$ cat src/rtl/logic_driver_if.sv
// Operand and result valid/ready streams between a 16-bit datapath and logic_driver.
interface logic_driver_if;
  logic        op_valid;
  logic        op_ready;
  logic [15:0] op_data;
  logic [1:0]  op_sel;
  logic        res_valid;
  logic        res_ready;
  logic [15:0] res_data;

  modport master (
    output op_valid, op_data, op_sel, res_ready,
    input  op_ready, res_valid, res_data
  );

  modport slave (
    input  op_valid, op_data, op_sel, res_ready,
    output op_ready, res_valid, res_data
  );
endinterface

$ cat src/rtl/logic_driver.sv
// Sequential 16-bit front end for the 32-bit packed logic unit: two operand beats in, two result beats out.
// Optional in-line result checker enabled by defining LOGIC_DRIVER_SELF_CHECK_EN.
module logic_driver (
  input  logic           clk,
  input  logic           rst_n,
  logic_driver_if.slave  bus,
  output logic [31:0]    logic_in,
  output logic [1:0]     logic_lines,
  input  logic [31:0]    logic_out,
  output logic [7:0]     txn_count,
  output logic           chk_err
);

  typedef enum logic [2:0] {IDLE, OP2, ISSUE, SEND_HI, SEND_LO} state_e;

  state_e      state_q;
  logic [15:0] op1_q;
  logic [1:0]  sel_q;
  logic [31:0] logic_in_q;
  logic [1:0]  lines_q;
  logic [15:0] res_lo_q;
  logic        op_ready_q;
  logic        res_valid_q;
  logic [15:0] res_data_q;
  logic [7:0]  txn_q;

`ifdef LOGIC_DRIVER_SELF_CHECK_EN
  logic        chk_q;
  logic [31:0] exp_d;
  logic [15:0] a_d;
  logic [15:0] b_d;

  always_comb begin
    a_d = logic_in_q[31:16];
    b_d = logic_in_q[15:0];
    exp_d = '0;
    case (lines_q)
      2'd0:    exp_d = {a_d & b_d, ~(a_d & b_d)};
      2'd1:    exp_d = {a_d | b_d, ~(a_d | b_d)};
      2'd2:    exp_d = {a_d ^ b_d, ~(a_d ^ b_d)};
      default: exp_d = {~a_d, ~b_d};
    endcase
  end

  assign chk_err = chk_q;
`else
  assign chk_err = 1'b0;
`endif

  always_ff @(posedge clk or negedge rst_n) begin
    if (!rst_n) begin
      state_q     <= IDLE;
      op1_q       <= '0;
      sel_q       <= '0;
      logic_in_q  <= '0;
      lines_q     <= '0;
      res_lo_q    <= '0;
      op_ready_q  <= 1'b1;
      res_valid_q <= 1'b0;
      res_data_q  <= '0;
      txn_q       <= '0;
`ifdef LOGIC_DRIVER_SELF_CHECK_EN
      chk_q       <= 1'b0;
`endif
    end else begin
      case (state_q)
        IDLE: begin
          if (bus.op_valid) begin
            op1_q   <= bus.op_data;
            sel_q   <= bus.op_sel;
            state_q <= OP2;
          end
        end
        OP2: begin
          if (bus.op_valid) begin
            logic_in_q <= {op1_q, bus.op_data};
            lines_q    <= sel_q;
            op_ready_q <= 1'b0;
            state_q    <= ISSUE;
          end
        end
        ISSUE: begin
          // Upper half goes straight to the output register; only the low half needs holding.
          res_data_q  <= logic_out[31:16];
          res_lo_q    <= logic_out[15:0];
          res_valid_q <= 1'b1;
          state_q     <= SEND_HI;
`ifdef LOGIC_DRIVER_SELF_CHECK_EN
          if (logic_out != exp_d) chk_q <= 1'b1;
`endif
        end
        SEND_HI: begin
          if (bus.res_ready) begin
            res_data_q <= res_lo_q;
            state_q    <= SEND_LO;
          end
        end
        SEND_LO: begin
          if (bus.res_ready) begin
            res_valid_q <= 1'b0;
            op_ready_q  <= 1'b1;
            txn_q       <= txn_q + 8'd1;
            state_q     <= IDLE;
          end
        end
        default: state_q <= IDLE;
      endcase
    end
  end

  assign bus.op_ready  = op_ready_q;
  assign bus.res_valid = res_valid_q;
  assign bus.res_data  = res_data_q;
  assign logic_in      = logic_in_q;
  assign logic_lines   = lines_q;
  assign txn_count     = txn_q;

endmodule

$ cat src/flat_wrapper.sv
// flat-port wrapper written by rule: the top's interface ports become plain ports
module logic_driver_flat 
  (clk, rst_n, logic_in, logic_lines, logic_out, txn_count, chk_err, bus_op_valid, bus_op_data, bus_op_sel, bus_res_ready, bus_op_ready, bus_res_valid, bus_res_data);
  logic_driver_if bus_i ();
  input  logic clk;
  input  logic rst_n;
  output logic [31:0] logic_in;
  output logic [1:0] logic_lines;
  input  logic [31:0] logic_out;
  output logic [7:0] txn_count;
  output logic chk_err;
  input wire logic [$bits(bus_i.op_valid)-1:0] bus_op_valid;
  input wire logic [$bits(bus_i.op_data)-1:0] bus_op_data;
  input wire logic [$bits(bus_i.op_sel)-1:0] bus_op_sel;
  input wire logic [$bits(bus_i.res_ready)-1:0] bus_res_ready;
  output wire logic [$bits(bus_i.op_ready)-1:0] bus_op_ready;
  output wire logic [$bits(bus_i.res_valid)-1:0] bus_res_valid;
  output wire logic [$bits(bus_i.res_data)-1:0] bus_res_data;
  assign bus_i.op_valid = bus_op_valid;
  assign bus_i.op_data = bus_op_data;
  assign bus_i.op_sel = bus_op_sel;
  assign bus_i.res_ready = bus_res_ready;
  assign bus_op_ready = bus_i.op_ready;
  assign bus_res_valid = bus_i.res_valid;
  assign bus_res_data = bus_i.res_data;
  logic_driver u_core (.clk(clk), .rst_n(rst_n), .bus(bus_i), .logic_in(logic_in), .logic_lines(logic_lines), .logic_out(logic_out), .txn_count(txn_count), .chk_err(chk_err));
endmodule
$ cat config.mk
export PLATFORM = asap7
export DESIGN_NAME = logic_driver_flat
export DESIGN_NICKNAME = d
export VERILOG_FILES = /design/src/rtl/logic_driver_if.sv /design/src/rtl/logic_driver.sv /design/src/flat_wrapper.sv
export SDC_FILE = /design/constraint.sdc
export NUM_CORES = 1
export LEC_CHECK = 0
export BUFFER_PORTS_ARGS = -buffer_cell BUFx3_ASAP7_75t_R
export CORE_MARGIN = 1
export CORE_UTILIZATION = 59
export CORNER = BC
export CTS_CLUSTER_DIAMETER = 15
export DETAILED_ROUTE_END_ITERATION = 6
export PLACE_DENSITY = 0.87
export SYNTH_ARGS = -nofsm -noshare
export SYNTH_HDL_FRONTEND = slang
export SYNTH_SLANG_ARGS = --single-unit
$ cat constraint.sdc
# times in ps, capacitances in fF
create_clock -name clk -period 351 [get_ports clk]
set_clock_uncertainty 5 [all_clocks]
set_input_delay 35.1 -clock clk [delete_from_list [all_inputs] [get_ports clk]]
set_output_delay 35.1 -clock clk [all_outputs]
set_load 2 [all_outputs]
==> results of run 1 <==
-- worst max path at each step --
| stage | end | slack [ps] | cells after the start |
|---|---|---|---|
| 4_1_cts | u_core.logic_in[15] | 106 | 5 |
| 2_1_floorplan | u_core.bus.res_data[10] | 172 | 5 |
| 5_1_grt | u_core.logic_in[13] | 96 | 5 |
| 3_5_place_dp | u_core.logic_in[1] | 114 | 5 |
| 3_3_place_gp | u_core.logic_in[14] | 120 | 5 |
| 6_report | u_core.logic_in[2] | 104 | 5 |
-- registers in the layout, indices dropped and copies added (netlist names) --
| signal | flops |
|---|---|
| u_core.logic_lines | 2 |
| u_core.bus.op_ready | 1 |
| u_core.op1_q | 16 |
| u_core.txn_count | 8 |
| u_core.logic_in | 32 |
| u_core.res_lo_q | 16 |
| u_core.state_q | 3 |
| u_core.sel_q | 2 |
| u_core.bus.res_data | 16 |
| u_core.bus.res_valid | 1 |
-- synthesized netlist by cell type, drive strengths merged --
library cell	count
OA211	17
TIEHI	1
AO21	50
NAND2	20
DFFASRHQN	97
TIELO	1
OR3	3
AO32	1
OR4	20
XNOR2	5
NOR2	34
OA22	1
AND4	2
OA21	22
AND2	21
AOI21	17
INV	82
OR5	1
BUF	26
AND3	2
OAI21	4
-- metal layers --
layer  GRT usage (%)  vias to the layer above  wire [µm]
M3              20.7                      435        693
M1                 -                     1822          -
M2              22.6                     2623        406
M7                 0                        -          0
M6                 0                        0          0
M5              2.80                        0         46
M4              4.95                       65        188
-- through the flow --
| stage | instance area (µm²) | setup slack, ps |
|---|---|---|
| CTS | 84.4 | 106 |
| global placement | 78.7 | 120 |
| detailed placement | 78.7 | 114 |
| floorplan | 68.4 | 172 |
| global route | 86.5 | 95.8 |
| finish | 86.5 | 104 |
-- power by group through the flow --
stage | Combinational (µW) | Clock (µW) | Sequential [µW]
final | 949 | 244 | 876
after global routing | 991 | 256 | 888
after CTS | 939 | 244 | 874
after detailed placement | 922 | 0 | 887
after global placement | 909 | 0 | 882
after floorplan | 720 | 0 | 842
-- cell type report --
type,count,area [µm²],area share [%]
repair buffers,201,16.4,19.0
flip-flops and latches,97,36.8,42.5
clock buffers,12,1.30,1.50
tie cells,98,4.29,4.96
well taps,76,2.22,2.56
inverters,82,3.60,4.16
clock inverters,4,0.394,0.455
multi-input cells,220,21.5,24.9
-- cell families (layout without fill, tap and decap cells) --
logic type / after synthesis / after routing / synth area share, %
AOI/OAI and AO/OA: 112 / 112 / 17.6
buffers and inverters: 108 / 299 / 9.02
and+or+nand+nor: 103 / 103 / 14.6
DFF: 97 / 97 / 57.3
xor gates and xnor gates: 5 / 5 / 1.30
other: 2 / 98 / 0.136
-- cells in the final DEF, fill, tap and decap left out, types with 20 or more instances in the layout --
master       Yosys  final
AO21x1          50     50
NOR2x1          34     34
BUFx2           12     93
BUFx3           12    116
AND2x2          21     21
NAND2x1         20     20
TIEHIx1          1     97
DFFASRHQNx1     97     97
INVx1           81     81
OA21x2          22     22
OR4x1           20     20
==> metrics, run 1 <==
Synthesis Warnings=1; worst skew pair latency=roughly 52 ps; Hold Buf Count CTS=56; first-pass GRT wire length=roughly 2100 µm; TritonRoute pass-1 iters=4; Power Internal=about 1300 µW; die height=roughly 12 µm; Slew @ Worst Pin=between 150 and 200 ps; pwr dens=between 20000 and 25000 nW/µm²; maximum clock insertion buffer count=2; max-capacitance violation count=0; GR Overflow Total=0; period utilization=about 70%; area grow syn2layout=34.8%; cell taking the most area after synthesis=DFFASRHQNx1; Sequential Power Share=a little over two fifths; CTS tree=done; critical path's top delay family=flip-flops; Slowest cell on crit path=DFFASRHQNx1; DP Wirelength=between 800 and 900 µm; startpoint types=flop; share of post-route cells with drive strength above 1=between 30% and 40%; gpl congestion=approximately 0.54; Max VDD drop=between 10 and 15 mV; setup violators final=0; RSZ-0062 raised after global routing=no; Core ar.=approximately 110 µm²; top cells by area, synth=DFFASRHQNx1 57%, AO21x1 6.8%, INVx1 5.5%; post_cts resized=0; IO Pins=roughly 120; Hold Slack=-0.442 ps; post-CTS setup buffers=0; CTS root buffer=BUFx2; vias in the first global route=around 4400; Leakage=around 0.04 µW; number of buffers and inverters on the critical path=2; largest net degree at the start of global routing=74; Die Area=between 150 and 200 µm²; total power draw=2070 µW; die span in x=about 12 µm; Yosys top cell area share=between 50% and 60%; Overall Global Routing Usage=10.3%; fin cells=790; Initial Util=just over 60%; max-slew violations=0; sum of negative setup slack=0 ps; n_diodes=0; vias per cell=~6.3; synthesized area=between 60 and 70 µm²; synthesized flop and latch total=just under 100; Clock power frac=a little under an eighth; Avg Cell Area, Syn=0.150 µm²; final core utilization=roughly four fifths; Reg2Reg Depth=5; Worst R2R Setup Slack=approximately 100 ps; R2R Path End=u_core.logic_in[2]; crit end category=flop; Syn Inst Count=~430; worst path required time=384 ps; CP Data Arrival Time=between 200 and 300 ps; DRT iter0 DRCs=180; Filler Cell Count=about 440; dpl cells=690; Vias=4945; DRT Wirelength=between 1000 and 1500 µm; status=finished with violations; Num Clock Sinks=97; cts bufs inserted=9; Setup CP Type=flop to flop; drt drc=0; min-delay worst type=primary input to asynchronous set/reset pin; Netlist cell types=26; violated checks=negative hold slack; clk slew on worst S/H paths=roughly 35 ps; FMAX=~4 GHz; Row Count=38; R2R Path Start=u_core.state_q[0]; Tmin final=between 200 and 250 ps; H-tree levels=3; routed len/inst=approximately 1.7 µm; P_sw=approximately 760 µW; final antenna-violating net count=0; critical-path cell list=INVx2 -> AND4x1 -> BUFx6f -> AND2x2 -> AO21x1; max_slew headroom=37.6%; CP max stage delay=slightly above 100 ps; Setup crit start=u_core.state_q[0]; Sw Ratio=approximately 37%; final hold violation count=1; fin nets=763; Critical Path Fanout Max=53; number of I/O port buffers=about 110; Logic pwr share=between 40 and 50%; post-synthesis sequential area ratio=between 50% and 60%
No activity file was read; power rests on OpenSTA's default activity.
==> run 2, diff against run 1 <==
--- a/config.mk
+++ b/config.mk
@@ -7,11 +7,11 @@
 export LEC_CHECK = 0
 export BUFFER_PORTS_ARGS = -buffer_cell BUFx3_ASAP7_75t_R
 export CORE_MARGIN = 1
-export CORE_UTILIZATION = 59
+export CORE_UTILIZATION = 50
 export CORNER = BC
 export CTS_CLUSTER_DIAMETER = 15
 export DETAILED_ROUTE_END_ITERATION = 6
-export PLACE_DENSITY = 0.87
+export PLACE_DENSITY = 0.79
 export SYNTH_ARGS = -nofsm -noshare
 export SYNTH_HDL_FRONTEND = slang
 export SYNTH_SLANG_ARGS = --single-unit
==> constraint.sdc (replaced) <==
# times in ps, capacitances in fF
create_clock -name clk -period 220 [get_ports clk]
set_clock_uncertainty 5 [all_clocks]
set_input_delay 22 -clock clk [delete_from_list [all_inputs] [get_ports clk]]
set_output_delay 22 -clock clk [all_outputs]
set_load 2 [all_outputs]
==> run 2 against run 1 <==
  * The run still ends with negative hold slack unresolved
  * Critical path depth is 1 lower
  * Clock-buffer cell count rose by 2
  * Combinational power grew 68%
  * Flip-flop and latch count unchanged
  * Setup slack got worse by 81 ps
  * Power increased by 60%
  * Sequential share of layout area down 0.95 points
  * Maximum frequency is 25% higher
  * Design area up 2.3%
  * Sequential power grew 55%
  * Worst hold slack worse by 0.33 ps
  * First-iteration DRC count decreased by 55%
  * Critical path type unchanged
  * Critical endpoint is now u_core.bus.res_data[12]
  * Largest power group unchanged
==> metrics, run 2 (same netlist as run 1, synthesis figures left out) <==
Reg2Reg Depth=4 (was 5); share of post-route cells with drive strength above 1=41.2% (was 39.5%); max-slew violations=0 (unchanged); setup violators final=0 (unchanged); area grow syn2layout=37.9% (was 34.8%); Critical Path Fanout Max=16 (was 53); commonest non-fill, non-tap cell in the layout=BUFx3 (unchanged); Sequential Power Share=41.0% (was 42.3%); min-delay worst type=primary input to asynchronous set/reset pin (unchanged); n_diodes=0 (unchanged); TritonRoute pass-1 iters=4 (unchanged); pwr dens=37400 nW/µm² (was 23900 nW/µm²); Leakage=0.0424 µW (was 0.0410 µW); vias in the first global route=4617 (was 4442); cts bufs inserted=9 (unchanged); M4 routed wirelength=145 µm (was 188 µm); max-capacitance violation count=0 (unchanged); Power Internal=2110 µW (was 1310 µW); Logic pwr share=48.1% (was 45.9%); sum of negative setup slack=0 ps (unchanged); drt drc=0 (unchanged); CTS root buffer=BUFx4 (was BUFx2); Max VDD drop=19.4 mV (was 11.3 mV); DRT Wirelength=1360 µm (was 1330 µm); most frequent cells in the layout=120 x BUFx3, 100 x BUFx2, 97 x DFFASRHQNx1, 97 x TIEHIx1, 81 x INVx1 (was 116 x BUFx3, 97 x DFFASRHQNx1, 97 x TIEHIx1, 93 x BUFx2, 81 x INVx1); GR Overflow Total=0 (unchanged); final core utilization=70.8% (was 81.3%); first-pass GRT wire length=2190 µm (was 2060 µm); DP Wirelength=920 µm (was 860 µm); CP max stage delay=63 ps (was 101 ps); maximum clock insertion buffer count=2 (unchanged); M2 wire length=465 µm (was 406 µm); Die Area=178 µm² (was 154 µm²); startpoint types=flop (unchanged); period utilization=89.9% (was 70.5%); Filler Cell Count=595 (was 443); worst path required time=248 ps (was 384 ps); die height=13.3 µm (was 12.4 µm); die span in x=13.3 µm (was 12.4 µm); Vias=4908 (was 4945); pre-CTS setup slack=28.4 ps (was 114 ps); post-route setup slack=22.3 ps (was 104 ps); Num Clock Sinks=97 (unchanged); H-tree levels=3 (unchanged); Sw Ratio=36.2% (was 36.8%); vias per cell=6.01 (was 6.26); Slew @ Worst Pin=133 ps (was 200 ps); WL M3=694 µm (was 693 µm); CTS tree=done (unchanged); Initial Util=51.3% (was 60.3%); total power draw=3310 µW (was 2070 µW); crit end category=flop (unchanged); P_sw=1200 µW (was 761 µW); fin nets=784 (was 763); area occupied by multi-input gates=21.5 µm² (unchanged); Clock power frac=10.8% (was 11.8%); Tmin final=198 ps (was 247 ps); dpl cells=705 (was 690); worst skew pair latency=48 ps (was 52 ps); Core ar.=125 µm² (was 106 µm²); CP Data Arrival Time=226 ps (was 280 ps); Hold Slack=-0.775 ps (was -0.442 ps); Slowest cell on crit path=DFFASRHQNx1 (unchanged); Overall Global Routing Usage=9.52% (was 10.3%); Setup CP Type=flop to flop (unchanged); critical-path cell list=INVx1 -> OA211x2 -> OA211x2 -> AOI21x1 (was INVx2 -> AND4x1 -> BUFx6f -> AND2x2 -> AO21x1); DRT iter0 DRCs=81 (was 180); largest net degree at the start of global routing=46 (was 74); routed len/inst=1.67 µm (was 1.69 µm); number of I/O port buffers=113 (unchanged); max reg flops=32 (unchanged); max_slew headroom=58.5% (was 37.6%); final antenna-violating net count=0 (unchanged); cell repeated most along the worst path=OA211x2; fin cells=817 (was 790); violated checks=negative hold slack (unchanged); clk slew on worst S/H paths=20 ps (was 35 ps); final hold violation count=1 (unchanged); FMAX=5.06 GHz (was 4.04 GHz); IO Pins=115 (unchanged); gpl congestion=0.510 (was 0.539); status=finished with violations (unchanged); Register Area=36.8 µm² (unchanged); Row Count=41 (was 38); RSZ-0062 raised after global routing=no (unchanged)
==> run 2: cell count changes in the layout (fill, tap and decap cells not counted), sizes merged <==
cell  change
BUF      +23
INV       -2
==> run 2: area by class of cell <==
class / count / share of cell area, %
repair buffers: 222 / 20.8
tie cells: 98 / 4.85
clock buffers: 14 / 1.57
clock inverters: 2 / 0.181
inverters: 82 / 4.07
flip-flops and latches: 97 / 41.6
multi-input cells: 220 / 24.3
well taps: 82 / 2.70
==> run 2: worst max-delay path: cells and delay by family (launching register included) <==
family / cells / cell delay [ps]
buffers and inverters: 1 / 20
flip-flops: 1 / 63
AO/OA/AOI/OAI: 3 / 93
==> run 2: routing by layer <==
layer | global-route usage [%] | vias to the layer above | share of wire [%]
M2 | 21.2 | 2639 | 34
M7 | 0 | - | 0
M4 | 3.16 | 65 | 11
M5 | 3.55 | 0 | 4.0
M3 | 19.1 | 341 | 51
M1 | - | 1863 | -
M6 | 0 | 0 | 0
==> run 2: power groups by stage <==
stage | Clock (µW) | Sequential (µW) | Combinational [µW]
6_report | 359 | 1360 | 1590
5_1_grt | 382 | 1370 | 1670
4_1_cts | 363 | 1360 | 1590
3_5_place_dp | 0 | 1380 | 1550
3_3_place_gp | 0 | 1370 | 1530
2_1_floorplan | 0 | 1340 | 1150
==> run 2: repair_timing <==
| action | in CTS | in global routing |
|---|---|---|
| setup buffers | 0 | 0 |
| hold buffers | 87 | 9 |
| hold endpoints to repair | 115 | 10 |
| resized for setup | 0 | 0 |
==> run 2: final timing paths <==
check	start	to	slack [ps]
hold reg to reg	u_core.bus.res_data[8]	u_core.bus.res_data[8]	35
setup / recovery	u_core.state_q[1]	u_core.bus.res_data[12]	22
max in group asynchronous	rst_n	u_core.bus.res_data[12]	132
setup reg to reg	u_core.state_q[1]	u_core.bus.res_data[12]	22
min in group clk	logic_out[4]	u_core.res_lo_q[4]	3
hold / removal	rst_n	u_core.logic_in[22]	-0.8
==> run 2: through the flow <==
| stage | hold WS, ps | area (µm²) |
|---|---|---|
| floorplan | -8.79 | 68.4 |
| global placement | 30.8 | 79.9 |
| detailed placement | 30.9 | 79.9 |
| CTS | 0.512 | 87.8 |
| global route | -0.0916 | 88.5 |
| finish | -0.775 | 88.5 |
==> run 3, diff against run 2 <==
--- a/config.mk
+++ b/config.mk
@@ -5,6 +5,7 @@
 export SDC_FILE = /design/constraint.sdc
 export NUM_CORES = 1
 export LEC_CHECK = 0
+export ABC_CLOCK_PERIOD_IN_PS = 220
 export BUFFER_PORTS_ARGS = -buffer_cell BUFx3_ASAP7_75t_R
 export CORE_MARGIN = 1
 export CORE_UTILIZATION = 50
@@ -12,6 +13,7 @@
 export CTS_CLUSTER_DIAMETER = 15
 export DETAILED_ROUTE_END_ITERATION = 6
 export PLACE_DENSITY = 0.79
+export SETUP_SLACK_MARGIN = 30.0
 export SYNTH_ARGS = -nofsm -noshare
 export SYNTH_HDL_FRONTEND = slang
 export SYNTH_SLANG_ARGS = --single-unit
==> constraint.sdc (replaced) <==
# times in ps, capacitances in fF
create_clock -name clk -period 220 [get_ports clk]
set_clock_uncertainty 5 [all_clocks]
set_input_delay 0 -clock clk [delete_from_list [all_inputs] [get_ports clk]]
set_output_delay 0 -clock clk [all_outputs]
set_load 2 [all_outputs]
==> run 3 against run 2 <==
  * Power is 6.2% higher
  * Setup slack better by 7.7 ps
  * Largest power group unchanged
  * Non-clock buffer count increased by 104
  * Largest cell class unchanged
  * The run now ends clean
  * Flip-flop and latch count did not move
  * Wire length up 18%
  * Critical path depth grew 1
  * Highest routed layer unchanged
  * Clock-buffer cell count stayed put
==> metrics, run 3 (same netlist as run 1, synthesis figures left out) <==
Overall Global Routing Usage=10.4% (was 9.52%); Initial Util=51.3% (unchanged); max-capacitance violation count=0 (unchanged); DP Wirelength=935 µm (was 920 µm); area grow syn2layout=50.9% (was 37.9%); P_sw=1250 µW (was 1200 µW); gpl congestion=0.504 (was 0.510); CTS root buffer=BUFx4 (unchanged); Clock power frac=12.1% (was 10.8%); drt drc=0 (unchanged); Sequential Power Share=38.7% (was 41.0%); sum of negative setup slack=0 ps (unchanged); Setup CP Type=flop to flop (unchanged); max_slew headroom=54.0% (was 58.5%); max-slew violations=0 (unchanged); vias per cell=6.02 (was 6.01); Slowest cell on crit path=DFFASRHQNx1 (unchanged); Row Count=41 (unchanged); pwr dens=36300 nW/µm² (was 37400 nW/µm²); period utilization=86.4% (was 89.9%); first-pass GRT wire length=2380 µm (was 2190 µm); setup violators final=0 (unchanged); worst skew pair latency=49 ps (was 48 ps); cts bufs inserted=9 (unchanged); critical-path cell list=BUFx3 -> AND4x1 -> BUFx10 -> AND2x2 -> AO21x1 (was INVx1 -> OA211x2 -> OA211x2 -> AOI21x1); status=completed (was finished with violations); largest net degree at the start of global routing=43 (was 46); share of post-route cells with drive strength above 1=48.9% (was 41.2%); die height=13.3 µm (unchanged); Core ar.=125 µm² (unchanged); Hold Slack=3.27 ps (was -0.775 ps); Vias=5547 (was 4908); commonest non-fill, non-tap cell in the layout=BUFx2 (was BUFx3); GR Overflow Total=0 (unchanged); maximum clock insertion buffer count=2 (unchanged); Leakage=0.0480 µW (was 0.0424 µW); vias in the first global route=5048 (was 4617); critical path's top delay family=flip-flops (was compound AO/OA/AOI/OAI gates); number of I/O port buffers=113 (unchanged); number of buffers and inverters on the critical path=2 (was 1); area occupied by multi-input gates=21.7 µm² (was 21.5 µm²); final antenna-violating net count=0 (unchanged); Register Area=36.8 µm² (unchanged); startpoint types=flop (unchanged); Die Area=178 µm² (unchanged); CP Data Arrival Time=220 ps (was 226 ps); Sw Ratio=35.6% (was 36.2%); min-delay worst type=primary input to asynchronous set/reset pin (unchanged); RSZ-0062 raised after global routing=yes (was no); H-tree levels=3 (unchanged); CP max stage delay=57 ps (was 63 ps); final hold violation count=0 (was 1); clk slew on worst S/H paths=21 ps (was 20 ps); Critical Path Fanout Max=30 (was 16); most frequent cells in the layout=196 x BUFx2, 123 x BUFx3, 97 x DFFASRHQNx1, 97 x TIEHIx1, 81 x INVx1 (was 120 x BUFx3, 100 x BUFx2, 97 x DFFASRHQNx1, 97 x TIEHIx1, 81 x INVx1); CTS tree=done (unchanged); TritonRoute pass-1 iters=4 (unchanged); Tmin final=190 ps (was 198 ps); FMAX=5.26 GHz (was 5.06 GHz); max reg flops=32 (unchanged); IO Pins=115 (unchanged); worst path required time=250 ps (was 248 ps); fin nets=889 (was 784); Slew @ Worst Pin=147 ps (was 133 ps); n_diodes=0 (unchanged); Logic pwr share=49.2% (was 48.1%); DRT iter0 DRCs=148 (was 81); die span in x=13.3 µm (unchanged); DRT Wirelength=1610 µm (was 1360 µm); Filler Cell Count=521 (was 595); Max VDD drop=24.8 mV (was 19.4 mV); crit end category=flop (unchanged); Power Internal=2260 µW (was 2110 µW); Num Clock Sinks=97 (unchanged); routed len/inst=1.75 µm (was 1.67 µm)
## run 3: cell types whose count changed in the layout (fill, tap and decap cells not counted), sizes merged
cell	before	now
INV	84	83
BUF	236	340
OA211	17	18
## run 3: through the flow
step | power, µW | std cells | setup slack, ps | area [µm²] | util (%)
2_1_floorplan | 2490 | 523 | 41.5 | 68.4 | -
3_3_place_gp | 2900 | 704 | 34.3 | 79.8 | 63.9
3_5_place_dp | 2930 | 704 | 28.9 | 79.8 | 63.9
4_1_cts | 3420 | 867 | 30.4 | 92.5 | 74.0
5_1_grt | 3620 | 921 | 28.5 | 96.8 | 77.5
6_report | 3510 | 921 | 30.0 | 96.8 | 77.5
## run 3: path summary, 6_finish.rpt
check                                       startpoint                      to  slack (ps)  cells after the start
worst max-delay path                 u_core.state_q[2]      u_core.logic_in[1]          30                      5
worst min-delay path                             rst_n        u_core.op1_q[15]           3                      6
worst max register to register       u_core.state_q[2]      u_core.logic_in[1]          30                      5
worst min register to register  u_core.bus.res_data[6]  u_core.bus.res_data[6]          34                      1
max in group asynchronous                        rst_n     u_core.bus.op_ready         131                      5
min in group clk                          bus_op_valid       u_core.state_q[1]           3                      6
## run 3: final cells by class
type	count	area share (%)
clock buffer	14	1.87
sequential	97	38.0
tap	82	2.47
multi-input combinational	221	22.4
inverter	82	3.72
timing repair buffer	326	27.1
clock inverter	1	0.0753
tie	98	4.43
## run 3: worst reg2reg max path: cells and delay by family, from the launching register on
| kind | cells | stage delay (ps) |
|---|---|---|
| AOI/OAI and AO/OA | 1 | 12 |
| buffers and inverters | 2 | 43 |
| and+or+nand+nor | 2 | 59 |
| DFF | 1 | 57 |
## run 3: layer usage
layer | global-route usage, % | wire [µm] | up-vias | share of wire [%]
M7 | 0 | 0 | - | 0
M6 | 0 | 0 | 0 | 0
M5 | 3.92 | 64 | 0 | 4.0
M4 | 3.51 | 186 | 75 | 12
M3 | 22.5 | 872 | 429 | 54
M2 | 21.1 | 485 | 2966 | 30
M1 | - | - | 2077 | -
## run 3: power groups by stage
stage / clock [µW] / combinational (µW) / sequential [µW]
floorplan: 0 / 1150 / 1340
global placement: 0 / 1520 / 1370
detailed placement: 0 / 1550 / 1380
CTS: 424 / 1640 / 1360
global route: 446 / 1800 / 1380
finish: 424 / 1730 / 1360
## run 3: repair_timing
action                     CTS  global route
hold buffers               147            48
resized for setup            0             8
setup buffers                1             5
hold endpoints to repair   119            46
cloned                       0             1
setup endpoints to repair   16            42
pin swaps                    1             0
